**src/rtl/cache_mem_responder.sv**
```systemverilog
// Memory-side responder for the dcache/icache request ports.
// Arbitrates both ports onto one RAM req/ack port with a timeout abort.
module cache_mem_responder #(
    parameter int ADDR_W  = 32,
    parameter int DATA_W  = 32,
    parameter int TIMEOUT = 64
) (
    input  logic              CLK,
    input  logic              RST,
    input  logic              dREN,
    input  logic              dWEN,
    input  logic [ADDR_W-1:0] daddr,
    input  logic [DATA_W-1:0] dstore,
    output logic              dwait,
    output logic [DATA_W-1:0] dload,
    input  logic              iREN,
    input  logic [ADDR_W-1:0] iaddr,
    output logic              iwait,
    output logic [DATA_W-1:0] iload,
    output logic              ram_req,
    output logic              ram_wen,
    output logic [ADDR_W-1:0] ram_addr,
    output logic [DATA_W-1:0] ram_wdata,
    input  logic [DATA_W-1:0] ram_rdata,
    input  logic              ram_ack,
    output logic              err
);

    typedef enum logic [2:0] {
        IDLE,
        DSERV,
        ISERV,
        DRESP,
        IRESP
    } state_t;

    localparam int CW = $clog2(TIMEOUT + 1);

    state_t            r_state, w_state_nxt;
    logic [CW-1:0]     r_cnt, w_cnt_nxt;
    logic              r_last_d, w_last_d_nxt;
    logic              r_dwait, w_dwait_nxt;
    logic              r_iwait, w_iwait_nxt;
    logic [DATA_W-1:0] r_dload, w_dload_nxt;
    logic [DATA_W-1:0] r_iload, w_iload_nxt;
    logic              r_req, w_req_nxt;
    logic              r_wen, w_wen_nxt;
    logic [ADDR_W-1:0] r_addr, w_addr_nxt;
    logic [DATA_W-1:0] r_wdata, w_wdata_nxt;
    logic              r_err, w_err_nxt;

    logic w_dreq, w_grant_d, w_grant_i, w_tmo;

    assign w_dreq    = dREN | dWEN;
    // When both ports ask, the port not served last wins.
    assign w_grant_d = w_dreq & (~iREN | ~r_last_d);
    assign w_grant_i = iREN & (~w_dreq | r_last_d);
    assign w_tmo     = (r_cnt == CW'(TIMEOUT - 1));

    always_ff @(posedge CLK) begin
        if (RST) begin
            r_state  <= IDLE;
            r_cnt    <= '0;
            r_last_d <= 1'b0;
            r_dwait  <= 1'b1;
            r_iwait  <= 1'b1;
            r_dload  <= '0;
            r_iload  <= '0;
            r_req    <= 1'b0;
            r_wen    <= 1'b0;
            r_addr   <= '0;
            r_wdata  <= '0;
            r_err    <= 1'b0;
        end else begin
            r_state  <= w_state_nxt;
            r_cnt    <= w_cnt_nxt;
            r_last_d <= w_last_d_nxt;
            r_dwait  <= w_dwait_nxt;
            r_iwait  <= w_iwait_nxt;
            r_dload  <= w_dload_nxt;
            r_iload  <= w_iload_nxt;
            r_req    <= w_req_nxt;
            r_wen    <= w_wen_nxt;
            r_addr   <= w_addr_nxt;
            r_wdata  <= w_wdata_nxt;
            r_err    <= w_err_nxt;
        end
    end

    always_comb begin
        w_state_nxt  = r_state;
        w_cnt_nxt    = r_cnt;
        w_last_d_nxt = r_last_d;
        w_dload_nxt  = r_dload;
        w_iload_nxt  = r_iload;
        w_req_nxt    = r_req;
        w_wen_nxt    = r_wen;
        w_addr_nxt   = r_addr;
        w_wdata_nxt  = r_wdata;
        w_err_nxt    = r_err;
        unique case (r_state)
            IDLE: begin
                if (w_grant_d) begin
                    w_state_nxt  = DSERV;
                    w_cnt_nxt    = '0;
                    w_last_d_nxt = 1'b1;
                    w_req_nxt    = 1'b1;
                    w_wen_nxt    = dWEN;
                    w_addr_nxt   = daddr;
                    w_wdata_nxt  = dstore;
                end else if (w_grant_i) begin
                    w_state_nxt  = ISERV;
                    w_cnt_nxt    = '0;
                    w_last_d_nxt = 1'b0;
                    w_req_nxt    = 1'b1;
                    w_wen_nxt    = 1'b0;
                    w_addr_nxt   = iaddr;
                    w_wdata_nxt  = '0;
                end
            end
            DSERV, ISERV: begin
                if (ram_ack || w_tmo) begin
                    w_req_nxt   = 1'b0;
                    w_state_nxt = (r_state == DSERV) ? DRESP : IRESP;
                    if (!ram_ack) begin
                        w_err_nxt = 1'b1;
                    end
                    // A timed-out read returns all-ones.
                    if (!r_wen) begin
                        if (r_state == DSERV) begin
                            w_dload_nxt = ram_ack ? ram_rdata : '1;
                        end else begin
                            w_iload_nxt = ram_ack ? ram_rdata : '1;
                        end
                    end
                end else begin
                    w_cnt_nxt = r_cnt + 1'b1;
                end
            end
            DRESP, IRESP: w_state_nxt = IDLE;
            default:      w_state_nxt = IDLE;
        endcase
        w_dwait_nxt = (w_state_nxt != DRESP);
        w_iwait_nxt = (w_state_nxt != IRESP);
    end

    assign dwait     = r_dwait;
    assign iwait     = r_iwait;
    assign dload     = r_dload;
    assign iload     = r_iload;
    assign ram_req   = r_req;
    assign ram_wen   = r_wen;
    assign ram_addr  = r_addr;
    assign ram_wdata = r_wdata;
    assign err       = r_err;

endmodule
```
**config.mk**
```make
export PLATFORM = asap7
export DESIGN_NAME = cache_mem_responder
export DESIGN_NICKNAME = d
export VERILOG_FILES = /design/src/rtl/cache_mem_responder.sv
export SDC_FILE = /design/constraint.sdc
export NUM_CORES = 1
export LEC_CHECK = 0
export ABC_CLOCK_PERIOD_IN_PS = 310
export BUFFER_PORTS_ARGS = -buffer_cell BUFx2_ASAP7_75t_R
export CELL_PAD_IN_SITES_DETAIL_PLACEMENT = 2
export CELL_PAD_IN_SITES_GLOBAL_PLACEMENT = 2
export CORE_UTILIZATION = 31
export CORNER = TC
export DETAILED_ROUTE_END_ITERATION = 10
export PLACE_DENSITY = 0.8
export SETUP_SLACK_MARGIN = 5.0
export SLEW_MARGIN = 25
export SYNTH_ARGS = -nofsm -noshare
export SYNTH_HDL_FRONTEND = slang
export SYNTH_SLANG_ARGS = --single-unit
```
**constraint.sdc**
```tcl
# times in ps, capacitances in fF
create_clock -name CLK -period 310 [get_ports CLK]
set_input_delay 62 -clock CLK [delete_from_list [all_inputs] [get_ports CLK]]
set_output_delay 62 -clock CLK [all_outputs]
set_load 5 [all_outputs]
```
**Yosys cells after proc, flatten, opt, wreduce, memory -nomap -nowiden**

Index checks and enable logic that the tools add are counted.

- Add/subtract/negate cells: 1
- Reduce and logical (&&, ||, !) cells: 11
- Multiplexer cells: 21
- Equality and inequality tests: 8
- Bitwise operators: 11

Operator list:

| cell | number |
|---|---|
| 32-bit 2-to-1 mux | 5 |
| 7-bit 2-to-1 mux | 3 |
| 7-bit one-hot mux with 2 select lines | 1 |
| 3-bit 2-to-1 mux | 4 |
| 3-bit AND reduction | 3 |
| 4-bit AND reduction | 2 |
| 7-bit by 1-bit adder with 7-bit output (second input constant) | 1 |
| 7-bit by 6-bit == test with 1-bit output (second input constant) | 1 |
| 1-bit 2-to-1 mux | 6 |
| 3-bit != test (second input constant) | 2 |
| 1-bit inverter | 6 |
| 3-bit one-hot mux with 2 select lines | 1 |
| 2-bit != test (second input constant) | 2 |
| 2-bit nonzero test | 2 |
| 3-bit by 1-bit == test with 1-bit output (second input constant) | 1 |
| 3-bit by 2-bit == test with 1-bit output (second input constant) | 1 |
| 3-bit zero test | 1 |
| 3-bit by 2-bit != test with 1-bit output (second input constant) | 1 |
| 1-bit OR | 3 |
| 1-bit bitwise AND | 2 |
| 1-bit one-hot mux with 2 select lines | 1 |
| 2-bit AND reduction | 1 |
| 2-bit OR reduction | 1 |
| 1-bit logical OR | 1 |

- Word-level logic and storage cells: 64
- Bits in registers: 144
- Bits of input ports: 134
- Output and inout port bits: 133

**Depth between registers and ports, before layout**

Gate-level depths: netlist of the first run.

- Depth in word-level cells: 8
- Gate-level depth with buffers: 7
- Depth with buffers taken out: 4

**Worst setup path after synthesis of the first run**

Ideal clock, no wire load.

- Path type: register -> register
- From: register r_cnt[1]
- To: register r_dload[10] (netlist: dload[10])
- Required time: 292.3 ps
- Setup time: 17.7 ps
- Arrival: 236.8 ps
- Stages on the path, launching flop included: 6
- Buffers on the path: 1
- Clock period less this slack: 254.6 ps
- Path slack: 55.4 ps
- Cell sequence: DFFHQNx1 -> OR4x2 -> OA31x2 -> NOR3x2 -> BUFx6f -> OA22x2

- Cells in the longest elaborated chain, start to end: 3

Ends and longest elaborated chain:

| what | line | RTL |
|---|---|---|
| start, declared | 40 | `logic [CW-1:0] r_cnt, w_cnt_nxt;` |
| start signal, assigned | 76 | `r_cnt <= w_cnt_nxt;` |
| 7-bit by 6-bit == test with 1-bit output | 58 | `assign w_tmo = (r_cnt == CW'(TIMEOUT - 1));` |
| 1-bit logical OR | 122 | `if (ram_ack \|\| w_tmo) begin` |
| 4-bit AND reduction (no line) | n/a |  |
| end signal, assigned | 80 | `r_dload <= w_dload_nxt;` |
| end, declared | 44 | `logic [DATA_W-1:0] r_dload, w_dload_nxt;` |

No other way between the ends.
A chain may end at the register's enable or synchronous reset.

**Worst setup path after layout of the first run**

- From: register r_cnt[2]
- To: register r_dload[15] (netlist: dload[15])

Same word-level chain as after synthesis.

==> results.ini, run 1 <==
[worst_setup_path]
cp-startpoint=r_cnt[2]
crit_fanout=32
critPathBufInv=1
worstReg2RegStart=r_cnt[2]
max_stage_delay_ps=67
reg2reg_depth=5
path_cells=OR4x2, OA31x2, NOR3x2, BUFx6f, OA22x2
critPathCaptureType=flop
crit_type=flop to flop
slowest_stage=DFFHQNx1
r2r_end=dload[15]
critPathArrivalTime_ps=346
reg2reg_setup_slack_ps=35
start_kind=flop
critPathCapture=dload[15]
crit_cells=5
cp_data_required_time_ps=381
crit_family=simple AND/OR/NAND/NOR gates

[synthesis]
syn_inst=737
synth_compound_area_share_pct=31.7
synth_cell_types=33
syn_nets=871
synth-adder-area-share_pct=0
post_synth.cell_area_avg_sq_um=0.129
seq_area_frac_synth_pct=44.2
synth_comb_area_leader=compound AO/OA/AOI/OAI gates
ys_seq_elements=144
yosysWarningCount=1
synthXorXnorAreaFrac_pct=0.169
synthSimpleGateAreaFrac_pct=10.3
netlist_area_sq_um=95.1

[timing]
worst_pin_slew_ps=176
slew_violations=0
clock_skew_ps=7.12
min_period_ps=275
finalCritPeriodShare_pct=88.8
timing.final.ws_setup_ps=34.6
finalHoldViolations=0
grt_setup_unrepaired=no
max_freq_ghz=3.63
setup_viol=0
slew_headroom_pct=45.1
fin_tns_setup_ps=0

[min_path]
hp-class=input port to flop

[clock_tree]
cts.sink_count=144
cts_buffers=17
root_buffer=BUFx4
cts_resized=0
cts_buffer_depth=2
h-tree-depth=4
clkLatencyLatePin_ps=85
cts_tree=built
clk_pin_slew_ps=15

[finish]
syn2layout_area_growth_pct=33.8
n_antenna_cell=0
filler_cell_count=1924
drive_gt1_share_pct=48.3
final_area_sq_um=127
final_nets=1179

[floorplan]
fp.dieArea_sq_um=381
io_pins=267
fp.dieW_microns=19.5
coreArea_sq_um=301
die_y_microns=19.5
rows=64
start_util_pct=31.6

[drt]
ant_nets=0
via_per_inst=6.76
first_pass_iters=4
vias=8019
wire_per_inst_microns=2.47
wl_microns=2930
drc=0
first_iter_violations=237

[grt]
track_usage_pct=8.97
overflow=0
grt_pass1_wl_microns=4360
grt_pass1_vias=7798
grt_max_degree=67

[placed_design]
pre_cts_ws_ps=34.3
portBuffers=266
place_area_sq_um=116
hpwl_microns=1970
gp_congestion=0.554

[power_and_ir_drop]
p_per_area_nw_per_um2=13600
p_leak_uw=0.113
worst_ir_drop_vdd_v=0.00373

[run_status]
status=finished clean

[run]
max-cap-violations=0

[Yosys cell counts (all sizes together)]
cell,number,area [sq um]
INV,177,7.80
DFFHQN,144,42.0
AO21,67,5.86
OA211,67,7.81
BUF,65,5.19
AND3,36,3.15
NOR2,35,3.06
AO32,33,3.85
AOI211,33,5.77
OA22,32,4.67
OR3,7,0.612
OA21,6,0.612
NAND2,4,0.408
OR2,4,0.350
AND2,3,0.262
AND4,3,0.306
AND5,3,0.525
NOR3,3,0.612
OA31,3,0.656
OAI21,3,0.350
OR4,3,0.350
AOI21,2,0.233
AO221,1,0.146
AOI221,1,0.204
NAND3,1,0.160
XOR2,1,0.160
[metrics by stage]
stage	hold WS [ps]	total power, uW	utilization, %	std cells
3_3_place_gp	58.1	1110	38.3	1090
5_1_grt	0.296	1780	42.2	1186
4_1_cts	0.0787	1740	41.7	1164
6_report	3.62	1730	42.2	1186
2_1_floorplan	55.7	995	-	737
3_5_place_dp	58.0	1110	38.3	1090
[routing by layer]
layer	GRT usage (%)	routed length [microns]
M7	0	0
M6	0	0
M5	2.22	93
M4	5.54	393
M3	15.9	1280
M2	20.6	1160
[cell usage in the layout, fill, tap and decap left out, types with 4 or more instances in the layout]
cell / instances
AND3x1: 36
AO21x1: 67
AO32x1: 33
AOI211x1: 33
BUFx10: 17
BUFx2: 329
BUFx3: 18
BUFx6f: 7
DFFHQNx1: 144
INVx1: 174
NOR2x1: 35
OA211x2: 67
OA21x2: 6
OA22x2: 32
OR2x2: 4
OR3x1: 7
[repair_timing]
item | 4_1_cts | 5_1_grt
endpoints found under the hold margin | 42 | 22
hold buffers | 42 | 22
setup buffers | 0 | 0
[cell families (layout without fill, tap and decap cells)]
| group | Yosys count | after routing |
|---|---|---|
| AOI/OAI and AO/OA | 248 | 248 |
| xor gates and xnor gates | 1 | 1 |
| buffers and inverters | 242 | 563 |
| DFF | 144 | 144 |
| and+or+nand+nor | 102 | 102 |
[state kept, by name, indices dropped and copies added, names as in the netlist, 3 cells and up]
| register | count |
|---|---|
| dload | 32 |
| iload | 32 |
| r_cnt | 7 |
| r_state | 3 |
| ram_addr | 32 |
| ram_wdata | 32 |
[area by class of cell]
class	count	area (sq um)	area share (%)
tap	128	3.73	2.93
multi-input combinational	351	40.1	31.5
clock inverter	10	2.01	1.58
sequential	144	42.0	33.0
clock buffer	22	5.00	3.93
inverter	177	7.81	6.14
timing repair buffer	354	26.6	20.9
[worst min-delay path by stage]
stage / start / end / cells past startpoint
4_1_cts: ram_rdata[25] / dload[25] / 2
5_1_grt: RST / r_cnt[2] / 2
3_3_place_gp: iload[31] / iload[31] / 1
3_5_place_dp: iload[31] / iload[31] / 1
6_report: RST / r_cnt[2] / 2
2_1_floorplan: ram_req / ram_req / 1
[worst reg2reg max path, stage delays in order, from the launching register on]
cell and delay, ps:
DFFHQNx1 67, OR4x2 63, OA31x2 47, NOR3x2 19, BUFx6f 32, OA22x2 35
[power breakdown]
| part | leakage (uW) | switching [uW] | internal [uW] |
|---|---|---|---|
| Sequential | 0.0321 | 24.6 | 637 |
| Clock | 0.00915 | 263 | 364 |
| Combinational | 0.0716 | 256 | 188 |
| Total | 0.113 | 544 | 1190 |
(Power assumes the default switching activity.)
==> run 2, diff against run 1 <==
Settings changed: CELL_PAD_IN_SITES_DETAIL_PLACEMENT 2 to 0, CELL_PAD_IN_SITES_GLOBAL_PLACEMENT 2 to 1, CORE_UTILIZATION 31 to 39, PLACE_DENSITY 0.8 to 0.81.
==> run 2 against run 1 <==
  * Largest power group unchanged
  * Flip-flop and latch count did not move
  * Core utilization grew 10 points
  * Routed wire length fell by 19%
  * Largest cell class unchanged
  * Clock power shrank 8.1%
  * Sequential share of layout area grew 0.34 points
  * Sequential power about the same
  * Critical path type unchanged
  * Hold slack better by 1.4 ps
  * Via count fell by 2.8%
  * Maximum frequency shrank 4.2%
==> results.ini, run 2 (synthesized netlist as in run 1, its figures left out) <==
[run_status]
status=finished clean

[finish]
syn2layout_area_growth_pct=32.4
finish.utilization_pct=52.6
multi_input_area_sq_um=40.1
drive_gt1_share_pct=48.1
filler_cell_count=1284
fin_cells=1168
final_common_cell=BUFx2
final_nets=1175
n_antenna_cell=0
ff_latch_area_sq_um=42.0
most-common-layout-cells=BUFx2, INVx1, DFFHQNx1, AO21x1, OA211x2

[timing]
clock_skew_ps=4.98
slew_violations=0
finalCritPeriodShare_pct=92.7
worst_pin_slew_ps=174
finalHoldViolations=0
setup_viol=0
min_period_ps=287
fin_tns_setup_ps=0
slew_headroom_pct=45.7
grt_setup_unrepaired=no
max_freq_ghz=3.48

[drt]
via_per_inst=6.68
first_pass_iters=4
ant_nets=0
first_iter_violations=176
wire_per_inst_microns=2.02
drc=0
wl_microns=2360
vias=7797

[floorplan]
start_util_pct=39.7
fp.dieArea_sq_um=310
io_pins=267
die_y_microns=17.6
coreArea_sq_um=239
fp.dieW_microns=17.6
rows=57

[clock_tree]
h-tree-depth=4
cts_buffers=17
cts_buffer_depth=2
clk_pin_slew_ps=16
cts_tree=built
root_buffer=BUFx4
cts.sink_count=144
cts_setup_buffers=0
clkLatencyLatePin_ps=83

[power_and_ir_drop]
clockPowerShare_pct=34.4
p_leak_uw=0.112
switching_share_pct=30.9
p_per_area_nw_per_um2=13300
power.combinational.fraction_pct=26.0
power_uw=1670
p_seq_share_pct=39.5
p_switching_uw=517
worst_ir_drop_vdd_v=0.00460
p_int_uw=1160

[placed_design]
hpwl_microns=1660
gp_congestion=0.551
portBuffers=266
placed_cells=1076

[min_path]
hold_depth=2
hp-class=input port to flop

[grt]
m2_usage_pct=20.8
grt_pass1_vias=7299
overflow=0
track_usage_pct=9.06
m4_usage_pct=6.53
grt_max_degree=65
grt_pass1_wl_microns=3630
grt_busiest_layer=M2
grt_util_m3_pct=15.2

[worst_setup_path]
critPathArrivalTime_ps=357
start_kind=flop
crit_fanout=32
cp_data_required_time_ps=379
critPathCaptureType=flop
crit_type=flop to flop
reg2reg_depth=5

[run]
max-cap-violations=0

## run 2: final timing paths
| kind | start | endpoint | slack [ps] |
|---|---|---|---|
| worst max-delay path | r_cnt[0] | dload[12] | 23 |
| worst min-delay path | ram_rdata[19] | dload[19] | 5 |
| worst max register to register | r_cnt[0] | dload[12] | 23 |
| worst min register to register | iload[26] | iload[26] | 58 |
## run 2: per-stage QoR
step                cell area (sq um)  setup WS [ps]  hold WS [ps]
detailed placement                115           27.5          57.9
global route                      126           16.8      -0.00752
finish                            126           22.7          4.98
CTS                               124           28.5         0.392
floorplan                        95.1           55.4          55.7
global placement                  115           30.9          58.2
## run 2: critical path, cell delays in order, from the launching register on
cell	delay [ps]
DFFHQNx1	75
OR4x2	63
OA31x2	44
NOR3x2	18
BUFx6f	29
OA22x2	30
## run 2: area by class of cell
| type | instances | area share (%) |
|---|---|---|
| Sequential cell | 144 | 33.3 |
| Multi-Input combinational cell | 351 | 31.9 |
| Timing Repair Buffer | 350 | 21.0 |
| Inverter | 177 | 6.20 |
| Clock buffer | 22 | 3.68 |
| Tap cell | 114 | 2.64 |
| Clock inverter | 10 | 1.32 |
## run 2: timing repair
action	4_1_cts	5_1_grt
endpoints found under the hold margin	32	28
gates resized for setup	0	0
hold buffers	32	28
## run 2: power by group through the flow
stage | Combinational (uW) | Sequential, uW | Clock, uW
after floorplan | 317 | 677 | 0
after global placement | 424 | 681 | 0
after detailed placement | 424 | 681 | 0
after CTS | 433 | 663 | 584
after global routing | 455 | 664 | 601
final | 436 | 662 | 577
## run 2: per-layer routing
| metal | wire length [microns] | vias up | part of all wire [%] |
|---|---|---|---|
| M7 | 0 | - | 0 |
| M6 | 0 | 0 | 0 |
| M5 | 84 | 0 | 3.6 |
| M4 | 383 | 104 | 16 |
| M3 | 951 | 512 | 40 |
| M2 | 941 | 4073 | 40 |
| M1 | - | 3108 | - |
==> run 3, diff against run 2 <==
Settings changed: ABC_CLOCK_PERIOD_IN_PS 310 to 330.
Clock period 310 ps to 330 ps, I/O delays scaled along.
==> run 3 against run 2 <==
  * Routed wire length down 0.68%
  * Count of clock-buffer cells in the layout is 1 lower
  * Register-to-register slack about the same
  * Critical path type unchanged
==> results.ini, run 3 (synthesized netlist as in run 1, its figures left out) <==
[clock_tree]
cts_tree=built
h-tree-depth=4
cts.sink_count=144
root_buffer=BUFx4
clkLatencyLatePin_ps=83
cts_buffers=17
clk_pin_slew_ps=19
cts_buffer_depth=2
cts_resized=0

[finish]
most-common-layout-cells=BUFx2, INVx1, DFFHQNx1, AO21x1, OA211x2
multi_input_area_sq_um=40.1
syn2layout_area_growth_pct=29.8
filler_cell_count=1262
ff_latch_area_sq_um=42.0
n_antenna_cell=0
fin_cells=1134
final_nets=1142
final_common_cell=BUFx2
drive_gt1_share_pct=46.4

[drt]
ant_nets=0
wl_microns=2340
drc=0
via_per_inst=6.70
first_pass_iters=4
vias=7598
wire_per_inst_microns=2.07
first_iter_violations=191

[min_path]
holdPathEnd=dload[10]
min-delay-start=ram_rdata[10]
hp-class=input port to flop
hold_depth=2

[worst_setup_path]
start_kind=flop
reg2reg_depth=4
cp_data_required_time_ps=399
critPathCaptureType=flop
slowest_stage=DFFHQNx1
r2r_end=dload[13]
worstReg2RegStart=r_cnt[1]
crit_fanout=32
reg2reg_setup_slack_ps=24
critPathArrivalTime_ps=375
cp-startpoint=r_cnt[1]
crit_type=flop to flop
path_cells=OR4x2, OA31x2, NOR3x2, OA22x2
max_stage_delay_ps=70

[grt]
grt_pass1_vias=7011
overflow=0
grt_max_degree=68
track_usage_pct=9.00
grt_pass1_wl_microns=3570

[timing]
slew_headroom_pct=54.9
worst_pin_slew_ps=144
clock_skew_ps=5.14
max_freq_ghz=3.27
finalHoldViolations=0
fin_tns_setup_ps=0
slew_violations=0
setup_viol=0
min_period_ps=306
grt_setup_unrepaired=no
finalCritPeriodShare_pct=92.8

[placed_design]
placed_cells=1070
hpwl_microns=1640
gp_congestion=0.553
portBuffers=266

[power_and_ir_drop]
p_int_uw=1080
p_leak_uw=0.109
clockPowerShare_pct=34.6
worst_ir_drop_vdd_v=0.00506
switching_share_pct=30.7
p_switching_uw=480
p_per_area_nw_per_um2=12700
power.combinational.fraction_pct=25.6
p_seq_share_pct=39.8

[floorplan]
rows=57
start_util_pct=39.7
io_pins=267
die_y_microns=17.6
coreArea_sq_um=239
fp.dieW_microns=17.6
fp.dieArea_sq_um=310

[run]
max-cap-violations=0

[run_status]
status=finished clean

## run 3: cell types whose count changed in the layout (fill, tap and decap cells not counted)
cell,previous run,this run
BUFx2,326,298
BUFx3,16,13
BUFx6f,9,6
CKINVDCx5p33,2,4
BUFx10,17,18
BUFx4f,1,0
CKINVDCx6p67,1,0
INVx6,3,2
## run 3: worst max-delay path: cells and delay by family, from the launching register on
family	cells	cell delay [ps]
AOI/OAI and AO/OA	2	84
DFF	1	70
and+or+nand+nor	2	126
## run 3: cell type report
class / count / share of cell area, %
repair buffers: 317 / 19.2
clock inverters: 10 / 1.49
clock buffers: 21 / 3.77
multi-input cells: 351 / 32.5
well taps: 114 / 2.69
inverters: 177 / 6.33
flip-flops and latches: 144 / 34.0
## run 3: power by group through the flow
stage / Sequential [uW] / Combinational (uW) / Clock [uW]
2_1_floorplan: 636 / 298 / 0
3_3_place_gp: 639 / 396 / 0
3_5_place_dp: 639 / 396 / 0
4_1_cts: 622 / 402 / 549
5_1_grt: 623 / 419 / 565
6_report: 622 / 401 / 541
## run 3: worst max path at each step
stage	depth (start not counted)	to
6_report	4	dload[13]
2_1_floorplan	5	dload[10]
3_5_place_dp	4	dload[8]
5_1_grt	4	dload[13]
3_3_place_gp	4	dload[23]
4_1_cts	4	dload[13]
## run 3: layer usage
layer | vias to the layer above | global-route usage (%) | routed length [microns]
M4 | 99 | 6.81 | 392
M7 | - | 0 | 0
M6 | 0 | 0 | 0
M2 | 3927 | 21.0 | 925
M1 | 3042 | - | -
M5 | 0 | 2.26 | 80
M3 | 530 | 14.8 | 946
## run 3: stage by stage
step	cell area, sq um	utilization (%)	setup slack (ps)	power (uW)	hold WS [ps]
4_1_cts	123	51.4	30.0	1570	0.0919
3_5_place_dp	115	47.9	29.2	1030	58.1
3_3_place_gp	115	47.9	31.8	1030	58.2
6_report	123	51.6	23.8	1560	5.29
5_1_grt	123	51.6	16.2	1610	0.224
2_1_floorplan	95.1	-	75.4	935	55.7
## run 3: what timing repair did
action | in CTS | in global routing
hold buffers | 28 | 5
setup buffers | 0 | 0
endpoints found under the hold margin | 28 | 5
